[config.mk]
export PLATFORM = asap7
export DESIGN_NAME = shift_result_queue_flat
export DESIGN_NICKNAME = d
export VERILOG_FILES = /design/src/rtl/shift_result_queue_if.sv /design/src/rtl/shift_result_queue.sv /design/src/flat_wrapper.sv
export SDC_FILE = /design/constraint.sdc
export NUM_CORES = 1
export LEC_CHECK = 0
export BUFFER_PORTS_ARGS = -buffer_cell BUFx4_ASAP7_75t_R
export CAP_MARGIN = 15
export CORE_UTILIZATION = 45
export CORNER = TC
export DETAILED_ROUTE_END_ITERATION = 12
export PLACE_DENSITY = 0.67
export SETUP_SLACK_MARGIN = 30.0
export SLEW_MARGIN = 30
export SYNTH_ARGS = -nofsm -noshare
export SYNTH_HDL_FRONTEND = slang
export SYNTH_SLANG_ARGS = --single-unit
[constraint.sdc]
# times in ps, capacitances in fF
create_clock -name clock -period 520 [get_ports clock]
set_input_delay 52 -clock clock [delete_from_list [all_inputs] [get_ports clock]]
set_output_delay 52 -clock clock [all_outputs]
set_load 5 [all_outputs]
[src/rtl/shift_result_queue_if.sv]
// rtl/shift_result_queue_if.sv - issue, capture and writeback signals of the shift result queue (SHIFTQ_ZFLAG_EN adds out_zero)
interface shift_result_queue_if #(
   parameter int WIDTH = 32,
   parameter int DEPTH = 4,
   parameter int TAG_W = 4
);
   localparam int CNT_W = $clog2(DEPTH + 1);

   logic             in_valid;
   logic [TAG_W-1:0] in_tag;
   logic             in_ready;
   logic             flush;
   logic [WIDTH-1:0] shift_z;
   logic             out_valid;
   logic [WIDTH-1:0] out_data;
   logic [TAG_W-1:0] out_tag;
   logic             out_ready;
   logic [CNT_W-1:0] count;
`ifdef SHIFTQ_ZFLAG_EN
   logic             out_zero;
`endif

   // Issue side, shifter output and writeback consumer
   modport master (
      output in_valid, in_tag, flush, shift_z, out_ready,
      input  in_ready, out_valid, out_data, out_tag, count
`ifdef SHIFTQ_ZFLAG_EN
      , input out_zero
`endif
   );

   // The result queue itself
   modport slave (
      input  in_valid, in_tag, flush, shift_z, out_ready,
      output in_ready, out_valid, out_data, out_tag, count
`ifdef SHIFTQ_ZFLAG_EN
      , output out_zero
`endif
   );
endinterface

[src/rtl/shift_result_queue.sv]
// rtl/shift_result_queue.sv - captures ShiftLR results into a tagged credit-throttled FIFO (optional SHIFTQ_ZFLAG_EN zero flag)
module shift_result_queue #(
   parameter int WIDTH = 32,
   parameter int DEPTH = 4,
   parameter int TAG_W = 4
) (
   input  logic               clock,
   input  logic               reset_n,
   shift_result_queue_if.slave q
);
   localparam int PTR_W = $clog2(DEPTH);
   localparam int CNT_W = $clog2(DEPTH + 1);
   localparam logic [CNT_W:0] DEPTH_L = (CNT_W + 1)'(DEPTH);

   logic [WIDTH-1:0] data_mem [DEPTH];
   logic [TAG_W-1:0] tag_mem  [DEPTH];
`ifdef SHIFTQ_ZFLAG_EN
   logic [DEPTH-1:0] zero_mem;
`endif

   logic [PTR_W-1:0] wr_ptr_q, wr_ptr_d;
   logic [PTR_W-1:0] rd_ptr_q, rd_ptr_d;
   logic [CNT_W-1:0] count_q, count_d;
   logic             pend_v_q, pend_v_d;
   logic [TAG_W-1:0] pend_tag_q, pend_tag_d;

   logic out_valid;
   logic in_ready;
   logic issue;
   logic do_write;
   logic do_pop;

   // Credit counts the in-flight result so the capture write can never find the FIFO full;
   // reset_n gating keeps in_ready low while reset is held and high right after release.
   assign in_ready  = reset_n && !q.flush
                      && (({1'b0, count_q} + (CNT_W + 1)'(pend_v_q)) < DEPTH_L);
   assign out_valid = (count_q != '0);
   assign issue     = q.in_valid && in_ready;
   assign do_write  = pend_v_q && !q.flush;
   assign do_pop    = out_valid && q.out_ready && !q.flush;

   // Next-state for pointers, occupancy and the in-flight slot; flush wins over everything
   always_comb begin
      wr_ptr_d   = wr_ptr_q;
      rd_ptr_d   = rd_ptr_q;
      count_d    = count_q;
      pend_v_d   = issue;
      pend_tag_d = issue ? q.in_tag : pend_tag_q;
      if (q.flush) begin
         wr_ptr_d = '0;
         rd_ptr_d = '0;
         count_d  = '0;
         pend_v_d = 1'b0;
      end else begin
         if (do_write) wr_ptr_d = wr_ptr_q + PTR_W'(1);
         if (do_pop)   rd_ptr_d = rd_ptr_q + PTR_W'(1);
         case ({do_write, do_pop})
            2'b10:   count_d = count_q + CNT_W'(1);
            2'b01:   count_d = count_q - CNT_W'(1);
            default: count_d = count_q;
         endcase
      end
   end

   // Control state registers
   always_ff @(posedge clock or negedge reset_n) begin
      if (!reset_n) begin
         wr_ptr_q   <= '0;
         rd_ptr_q   <= '0;
         count_q    <= '0;
         pend_v_q   <= 1'b0;
         pend_tag_q <= '0;
      end else begin
         wr_ptr_q   <= wr_ptr_d;
         rd_ptr_q   <= rd_ptr_d;
         count_q    <= count_d;
         pend_v_q   <= pend_v_d;
         pend_tag_q <= pend_tag_d;
      end
   end

   // Capture the shifter output one edge after issue; storage needs no reset since count guards it
   always_ff @(posedge clock) begin
      if (do_write) begin
         data_mem[wr_ptr_q] <= q.shift_z;
         tag_mem[wr_ptr_q]  <= pend_tag_q;
`ifdef SHIFTQ_ZFLAG_EN
         zero_mem[wr_ptr_q] <= (q.shift_z == '0);
`endif
      end
   end

   // Head is masked while empty so outputs read zero during and after reset
   assign q.in_ready  = in_ready;
   assign q.out_valid = out_valid;
   assign q.out_data  = out_valid ? data_mem[rd_ptr_q] : '0;
   assign q.out_tag   = out_valid ? tag_mem[rd_ptr_q] : '0;
   assign q.count     = count_q;
`ifdef SHIFTQ_ZFLAG_EN
   assign q.out_zero  = out_valid && zero_mem[rd_ptr_q];
`endif
endmodule

[src/flat_wrapper.sv]
// flat-port wrapper written by rule: the top's interface ports become plain ports
module shift_result_queue_flat 
#(
   parameter int WIDTH = 32,
   parameter int DEPTH = 4,
   parameter int TAG_W = 4
)
  (clock, reset_n, q_in_valid, q_in_tag, q_flush, q_shift_z, q_out_ready, q_in_ready, q_out_valid, q_out_data, q_out_tag, q_count);
  shift_result_queue_if #(.WIDTH(WIDTH), .DEPTH(DEPTH), .TAG_W(TAG_W)) q_i ();
  input  logic clock;
  input  logic reset_n;
  input wire logic [$bits(q_i.in_valid)-1:0] q_in_valid;
  input wire logic [$bits(q_i.in_tag)-1:0] q_in_tag;
  input wire logic [$bits(q_i.flush)-1:0] q_flush;
  input wire logic [$bits(q_i.shift_z)-1:0] q_shift_z;
  input wire logic [$bits(q_i.out_ready)-1:0] q_out_ready;
  output wire logic [$bits(q_i.in_ready)-1:0] q_in_ready;
  output wire logic [$bits(q_i.out_valid)-1:0] q_out_valid;
  output wire logic [$bits(q_i.out_data)-1:0] q_out_data;
  output wire logic [$bits(q_i.out_tag)-1:0] q_out_tag;
  output wire logic [$bits(q_i.count)-1:0] q_count;
  assign q_i.in_valid = q_in_valid;
  assign q_i.in_tag = q_in_tag;
  assign q_i.flush = q_flush;
  assign q_i.shift_z = q_shift_z;
  assign q_i.out_ready = q_out_ready;
  assign q_in_ready = q_i.in_ready;
  assign q_out_valid = q_i.out_valid;
  assign q_out_data = q_i.out_data;
  assign q_out_tag = q_i.out_tag;
  assign q_count = q_i.count;
  shift_result_queue #(.WIDTH(WIDTH), .DEPTH(DEPTH), .TAG_W(TAG_W)) u_core (.clock(clock), .reset_n(reset_n), .q(q_i));
endmodule
==> results.toml, run 1 <==
[status]
status = "finished clean"

[setup_path]
worst-path-stages = 5
path_delay_family = "buffers and inverters"
startpoint_type = "register"
reg2reg_slack_ps = 162
required_ps = 468
r2r-end = "u_core.data_mem[2][15]"
critPathMaxStageDelay_ps = 86
cp.buffers_inverters = 3
critical_path_class = "reg2out"
crit_end = "q_out_data[14]"
critPathLaunch = "u_core.q.count[0]"
cp_slowest_cell = "DFFASRHQNx1"
reg2reg_depth = 5
r2r-start = "u_core.pend_v_q"
worstPathCellList = "AND3x1 -> INVx1 -> BUFx3 -> OA21x2 -> BUFx4"
critPathCaptureType = "output port"
crit_fanout = 39
cp_data_arrival_time_ps = 367

[floorplan]
die_x_um = 17.3
start_util_pct = 45.6
ios = 82
die_y_um = 17.3
dieArea_um2 = 298
core_area_um2 = 229
rows = 56

[clock_network]
cts_tree = "done"
cts_sinks = 156
clk_latency_ps = 84
cts.path.max_buffers = 2
cts.clk_slew.worst_paths_ps = 16
cts-htree-levels = 4
ctsRootBufferMaster = "BUFx4"
postCtsSetupRepairBufs = 0
cts_made_buffers = 17

[layout]
fin_area_um2 = 122
drive_gt1_share_pct = 41.2
final_common_cell = "DFFHQNx1"
multi_input_area_um2 = 49.1
final_cell_mix = "DFFHQNx1 (144), AO21x1 (108), INVx1 (91)"
layout.cells.non_filler = 1049
nets = 966
n_antenna_cell = 0
syn_to_final_growth_pct = 16.3
num-fill-cells = 1267
register_area_um2 = 46.5

[synthesis]
synth-seq-area-share_pct = 44.5
synth_cell_types = 29
synthCells = 825
syn_area_um2 = 105
ys_warn_count = 1
syn_avg_cell_area_um2 = 0.127
ys_ff_latch = 156

[place]
hpwlAfterDp_mm = 1.14
postPlaceCellArea_um2 = 113
dp_cells = 978
portBuffers = 81
globalplace.congestion = 0.521
pre_cts_slack_ps = 183

[global_route]
grt_max_degree = 129
grt_pass1_vias = 6569
grt_overflow = 0
track_usage_pct = 8.15
grt_pass1_wl_mm = 3.16

[detailed_routing]
ant_nets = 0
drc = 0
vias_per_cell = 6.70
vias = 7030
wl_mm = 1.92
wl_per_cell_um = 1.83
drt_pass1_iterations = 4
drt-initial-drc-count = 153

[timing]
fin_skew_ps = 5.01
fin_crit_ps = 419
worst_pin_slew_ps = 178
final_max_slew_viol_count = 0
fin_crit_sh_pct = 80.5
tns_ps = 0
slew_headroom_pct = 44.3
finalWorstSetupSlack_ps = 101
setup_viol = 0
fmax_ghz = 2.39
rsz0062_at_grt = "no"
hold_violations = 0

[power]
p_leak_uw = 0.113
power_density_mw_per_mm2 = 10600
peakVddDrop_mv = 2.69
totalPowerFinal_uw = 1290

[flow_run]
cap_viol_max_count = 0

[worst_hold_path]
hold_class = "in2reg"
-- state kept, by name, indices dropped and copies added, names as in the netlist --
name and cells:
u_core.data_mem 128, u_core.pend_v_q 1, u_core.rd_ptr_q 2, u_core.pend_tag_q 4, u_core.wr_ptr_q 2, u_core.q.count 3, u_core.tag_mem 16
-- worst min path at each step --
stage / cells past startpoint / startpoint / slack, ps / end
6_report: 3 / q_flush / 5 / u_core.q.count[1]
5_1_grt: 3 / q_flush / 0.8 / u_core.q.count[2]
4_1_cts: 3 / q_flush / 2 / u_core.q.count[2]
3_5_place_dp: 1 / reset_n / 57 / u_core.q.count[0]
3_3_place_gp: 1 / reset_n / 57 / u_core.q.count[0]
2_1_floorplan: 0 / reset_n / 31 / u_core.pend_tag_q[0]
-- tightest hold or removal path, stage by stage --
cell     delay (ps)
BUFx2            13
BUFx4            28
AOI21x1          10
-- area by class of cell --
| type | count | area share (%) |
|---|---|---|
| Clock inverter | 8 | 0.623 |
| Multi-Input combinational cell | 515 | 40.3 |
| Inverter | 91 | 3.27 |
| Tap cell | 112 | 2.68 |
| Sequential cell | 156 | 38.2 |
| Timing Repair Buffer | 131 | 10.1 |
| Tie cell | 12 | 0.431 |
| Clock buffer | 24 | 4.34 |
-- synth_stat cells --
library cell / instances / area (um^2)
BUFx6f: 3 / 0.437
NAND2x1: 90 / 7.87
OR3x1: 7 / 0.612
OA211x2: 73 / 8.51
BUFx2: 45 / 3.28
XNOR2x2: 1 / 0.160
NOR2x2: 2 / 0.292
OA21x2: 58 / 5.92
OR2x2: 2 / 0.175
OAI21x1: 3 / 0.350
BUFx4f: 2 / 0.233
NOR2x1: 66 / 5.77
AO21x2: 20 / 2.04
AND3x1: 7 / 0.612
NOR3x1: 1 / 0.160
FAx1: 1 / 0.204
AND4x1: 1 / 0.102
DFFHQNx1: 144 / 42.0
BUFx3: 12 / 1.05
AO21x1: 108 / 9.45
OR4x1: 1 / 0.102
TIEHIx1: 1 / 0.0437
AOI21x1: 6 / 0.700
OR5x1: 1 / 0.117
AND2x2: 65 / 5.69
XOR2x2: 1 / 0.160
DFFASRHQNx1: 12 / 4.55
INVx1: 91 / 3.98
OR3x2: 1 / 0.102
-- kinds of logic after synthesis --
logic type	Yosys count	synth area share, %
xor gates and xnor gates	2	0.306
buffers and inverters	153	8.58
AOI/OAI and AO/OA	268	25.8
other	1	0.0418
and+or+nand+nor	244	20.6
adders and majority gates	1	0.195
DFF	156	44.5
-- metrics by stage --
| stage | hold WS, ps | utilization [%] |
|---|---|---|
| floorplan | 30.8 | - |
| CTS | 1.80 | 53.0 |
| detailed placement | 57.5 | 49.2 |
| global route | 0.821 | 53.0 |
| finish | 5.00 | 53.0 |
| global placement | 57.5 | 49.2 |
-- power by group --
part	internal, uW	switching (uW)
combinational	226	208
clock	221	146
sequential	443	43.7
-- layer usage --
layer	GRT usage (%)	part of all wire, %	up-vias	routed length, um
M7	0	0	-	0
M6	0	0	0	0
M5	2.80	3.3	0	64
M4	2.12	6.2	65	119
M3	15.3	46	274	891
M2	19.8	44	3811	848
M1	-	-	2880	-
-- repair_timing --
action / 4_1_cts / 5_1_grt
resized for setup: 0 / 0
setup endpoints to repair: 0 / 0
hold buffers: 39 / 0
hold endpoints to repair: 75 / 0
(Power assumes the default switching activity.)
==> run 2, diff against run 1 <==
Settings changed: PLACE_DENSITY 0.67 to 0.7.
Clock period 520 ps to 385 ps, I/O delays scaled along.
==> run 2 against run 1 <==
Net effect:
- sequential power is 35% higher
- worst hold slack worse by 1.7 ps
- sequential share of layout area is 1.5 points lower
- combinational power is 45% higher
- global-route usage is 0.30 points higher
- wire length is 7.3% higher
- clock power is 44% higher
- flip-flop and latch count stayed put
- first-iteration DRC count is 20% lower
==> results.toml, run 2 (synthesis results as in run 1) <==
[clock_network]
clk_latency_ps = 85
cts_tree = "done"
cts-htree-levels = 4
ctsRootBufferMaster = "BUFx4"
cts.clk_slew.worst_paths_ps = 16
cts_sinks = 156
cts_made_buffers = 17
cts.path.max_buffers = 2

[setup_path]
cp_data_arrival_time_ps = 313
critPathCaptureType = "output port"
critical_path_class = "reg2out"
crit_fanout = 17
startpoint_type = "register"
required_ps = 347

[detailed_routing]
ant_nets = 0
wl_mm = 2.07
vias = 7240
wl_per_cell_um = 1.89
vias_per_cell = 6.63
drc = 0
drt-initial-drc-count = 122
drt_pass1_iterations = 3

[timing]
hold_violations = 0
fin_crit_ps = 352
fin_crit_sh_pct = 91.4
worst_pin_slew_ps = 144
rsz0062_at_grt = "yes"
slew_headroom_pct = 54.9
fin_skew_ps = 6.52
final_max_slew_viol_count = 0
fmax_ghz = 2.84
setup_viol = 0
tns_ps = 0

[global_route]
grt_overflow = 0
track_usage_pct = 8.44
grt_pass1_vias = 6721
grt_pass1_wl_mm = 3.26
grt_max_degree = 73

[place]
postPlaceCellArea_um2 = 113
portBuffers = 81
hpwlAfterDp_mm = 1.13
globalplace.congestion = 0.513

[layout]
nets = 1009
largest_register = "u_core.data_mem"
final_cell_mix = "DFFHQNx1 (144), AO21x1 (108), INVx1 (90), NAND2x1 (90), BUFx4 (82)"
largest_register_ffs = 128
final_common_cell = "DFFHQNx1"
fin_area_um2 = 127
syn_to_final_growth_pct = 21.0
top_regs = "u_core.data_mem x128, u_core.tag_mem x16, u_core.pend_tag_q x4"
n_antenna_cell = 0
drive_gt1_share_pct = 44.0

[power]
peakVddDrop_mv = 4.96
power.internal_uw = 1270
sw_frac_of_total_pct = 29.8
p_sw_uw = 541
pwr-share-clk_pct = 29.2
power_density_mw_per_mm2 = 14300
seq_power_share_pct = 36.1
p_leak_uw = 0.121
pwr-share-comb_pct = 34.7

[status]
status = "finished clean"

[floorplan]
rows = 56
core_area_um2 = 229
start_util_pct = 45.6
dieArea_um2 = 298
die_x_um = 17.3
die_y_um = 17.3
ios = 82

[flow_run]
cap_viol_max_count = 0

[worst_hold_path]
hold_class = "in2reg"
[run 2: per-layer routing]
layer,wire (um),global-route usage (%),vias to the layer above
M5,43,1.91,2
M6,0,0,0
M2,884,20.6,3919
M3,996,16.3,295
M1,-,-,2966
M4,141,2.54,58
M7,0,0,-
[run 2: repair_timing]
action,CTS,global route
setup buffers,3,0
endpoints found under the hold margin,96,30
hold buffers,48,23
cloned,2,3
setup endpoints to repair,37,36
resized for setup,14,12
[run 2: layout make-up]
class                      instances  area, um^2
clock buffer                      28        6.21
clock inverter                     4       0.321
fill                            1230         103
inverter                          91        3.99
multi-input combinational        515        49.1
sequential                       156        46.5
tap                              112        3.27
tie                               12       0.525
timing repair buffer             174        16.7
[run 2: worst max-delay path, stage by stage, from the launching register on]
cell and delay (ps):
DFFASRHQNx1 59, BUFx6f 28, BUFx16f 25, NAND2x1 12, OA211x2 36, OA21x2 24
BUFx4 30
[run 2: power groups by stage]
stage / Sequential [uW] / Combinational [uW] / Clock [uW]
2_1_floorplan: 661 / 468 / 0
3_3_place_gp: 670 / 583 / 0
3_5_place_dp: 671 / 585 / 0
4_1_cts: 655 / 616 / 534
5_1_grt: 659 / 659 / 549
6_report: 655 / 630 / 530
[run 2: final timing paths]
check	start	end	slack [ps]	cells after the start
worst max-delay path	u_core.rd_ptr_q[0]	q_out_data[2]	33	6
worst min-delay path	q_shift_z[5]	u_core.data_mem[0][5]	3	3
worst max register to register	u_core.pend_v_q	u_core.data_mem[2][6]	77	5
worst min register to register	u_core.data_mem[3][9]	u_core.data_mem[3][9]	65	2
max in group asynchronous	reset_n	u_core.rd_ptr_q[1]	353	4
min in group asynchronous	reset_n	u_core.pend_tag_q[3]	7	4
[run 2: through the flow]
stage / total power (uW) / cells / hold WS [ps] / utilization (%) / setup slack [ps]
detailed placement: 1260 / 981 / 43.8 / 49.3 / 75.5
CTS: 1800 / 1066 / 0.159 / 54.1 / 31.1
floorplan: 1130 / 836 / 17.3 / - / 71.8
global route: 1870 / 1092 / 0.00268 / 55.2 / 22.9
global placement: 1250 / 981 / 43.8 / 49.3 / 80.5
finish: 1820 / 1092 / 3.31 / 55.2 / 33.2
==> run 3, diff against run 2 <==
==> constraint.sdc (replaced) <==
# times in ps, capacitances in fF
create_clock -name clock -period 385 [get_ports clock]
set_input_delay 19.25 -clock clock [delete_from_list [all_inputs] [get_ports clock]]
set_output_delay 19.25 -clock clock [all_outputs]
set_load 5 [all_outputs]
==> run 3 against run 2 <==
Net effect:
- critical endpoint is now q_out_tag[1]
- setup slack gained 5.8 ps
- flip-flop and latch count stayed put
- die area unchanged
- wire length rose by 4.3%
- via count increased by 4.9%
- count of clock-buffer cells in the layout rose by 2
- global-route usage fell by 0.16 points
- clock skew down 0.65 ps
- combinational power grew 6.3%
- maximum frequency is 1.7% higher
- first-iteration DRC count is 4.9% higher
- sequential power barely moved
==> results.toml, run 3 (synthesis results as in run 1) <==
[setup_path]
cp_data_arrival_time_ps = 327
startpoint_type = "register"
reg2reg_slack_ps = 65
critPathMaxStageDelay_ps = 67
worstPathCellList = "BUFx6f -> BUFx6f -> BUFx16f -> NAND2x1 -> OA211x2 -> OA21x2 -> BUFx4f"
cp_slowest_cell = "DFFASRHQNx1"
crit_top_cell = "BUFx6f"
reg2reg_depth = 9
critical_path_class = "reg2out"
crit_fanout = 7
critPathCaptureType = "output port"
required_ps = 366

[floorplan]
ios = 82
die_y_um = 17.3
rows = 56
core_area_um2 = 229
start_util_pct = 45.6
dieArea_um2 = 298
die_x_um = 17.3

[place]
globalplace.congestion = 0.526
hpwlAfterDp_mm = 1.15
postPlaceCellArea_um2 = 113
pre_cts_slack_ps = 74.1
portBuffers = 81

[power]
totalPowerFinal_uw = 1790
p_leak_uw = 0.127
power_density_mw_per_mm2 = 13700
peakVddDrop_mv = 4.09

[detailed_routing]
dr_wl_m4_um = 180
wl_m2_um = 906
vias = 7597
m3_length_mm = 1.01
ant_nets = 0
drc = 0
drt_pass1_iterations = 4
wl_per_cell_um = 1.90
drt-initial-drc-count = 128
wl_mm = 2.15
vias_per_cell = 6.70

[layout]
multi_input_area_um2 = 49.1
largest_register = "u_core.data_mem"
final_cell_mix = "DFFHQNx1 (144), BUFx2 (111), AO21x1 (108)"
n_antenna_cell = 0
register_area_um2 = 46.5
top_regs = "u_core.data_mem x128, u_core.tag_mem x16, u_core.pend_tag_q x4"
drive_gt1_share_pct = 46.1
num-fill-cells = 1249
nets = 1051
final_common_cell = "DFFHQNx1"
largest_register_ffs = 128
syn_to_final_growth_pct = 24.3
fin_area_um2 = 130

[clock_network]
cts.path.max_buffers = 2
cts_sinks = 156
cts-htree-levels = 4
clk_latency_ps = 85
cts_tree = "done"
cts.clk_slew.worst_paths_ps = 15
ctsRootBufferMaster = "BUFx4"
cts_made_buffers = 17

[worst_hold_path]
hold_class = "in2reg"
whs_path_depth = 4

[timing]
setup_viol = 0
worst_pin_slew_ps = 163
rsz0062_at_grt = "no"
fmax_ghz = 2.89
tns_ps = 0
fin_crit_ps = 346
finalWorstSetupSlack_ps = 39.0
fin_skew_ps = 5.86
final_max_slew_viol_count = 0
slew_headroom_pct = 49.1
hold_violations = 0
timing.hold.ws_ps = 3.90
fin_crit_sh_pct = 89.9

[global_route]
grt_pass1_vias = 6800
track_usage_pct = 8.28
grt_overflow = 0
grt_pass1_wl_mm = 3.21
grt_max_degree = 101

[flow_run]
cap_viol_max_count = 0

[status]
status = "finished clean"
run 3: cell count changes in the layout (fill, tap and decap cells not counted), moves of 3 or more:
cell / previous run / this run
BUFx10: 20 / 24
BUFx12f: 1 / 4
BUFx2: 74 / 111
BUFx24: 5 / 2
BUFx4: 82 / 69
BUFx4f: 3 / 15
BUFx6f: 4 / 9
run 3: final cells by class:
type / count / area share, %
Timing Repair Buffer: 216 / 16.2
Tap cell: 112 / 2.51
Sequential cell: 156 / 35.8
Multi-Input combinational cell: 515 / 37.7
Inverter: 91 / 3.06
Tie cell: 12 / 0.403
Clock buffer: 30 / 4.17
Clock inverter: 2 / 0.112
run 3: path summary, 6_finish.rpt:
path	start	endpoint
max reg2reg	u_core.q.count[2]	u_core.q.count[2]
max in group asynchronous	reset_n	u_core.wr_ptr_q[1]
max	u_core.rd_ptr_q[0]	q_out_tag[1]
min reg2reg	u_core.data_mem[1][19]	u_core.data_mem[1][19]
min	q_shift_z[24]	u_core.data_mem[0][24]
min in group asynchronous	reset_n	u_core.rd_ptr_q[1]
run 3: worst max-delay path: cells and delay by family, from the launching register on:
kind	cells	cell delay [ps]
buffers and inverters	4	99
flip-flops	1	67
AO/OA/AOI/OAI	2	62
AND/OR/NAND/NOR	1	9
run 3: metrics by stage:
stage / cells / utilization [%]
final: 1134 / 56.7
after global routing: 1134 / 56.7
after global placement: 981 / 49.3
after detailed placement: 981 / 49.3
after floorplan: 836 / -
after CTS: 1110 / 54.9
run 3: where the power goes:
group / switching [uW] / internal (uW) / total, uW
clock network: 177 / 285 / 462
logic: 308 / 362 / 670
registers: 57.4 / 599 / 656
run 3: per-layer routing:
layer / part of all wire (%) / GRT usage, % / vias to the layer above
M7: 0 / 0 / -
M6: 0 / 0 / 0
M5: 2.5 / 2.42 / 0
M4: 8.4 / 2.20 / 61
M3: 47 / 16.2 / 391
M2: 42 / 19.7 / 4095
M1: - / - / 3050
run 3: what timing repair did:
item                                   4_1_cts  5_1_grt
setup buffers                                1        5
endpoints found under the hold margin      152       11
setup endpoints to repair                   37       36
hold buffers                                96       10
gates cloned                                 0        9
gates resized for setup                      7       36
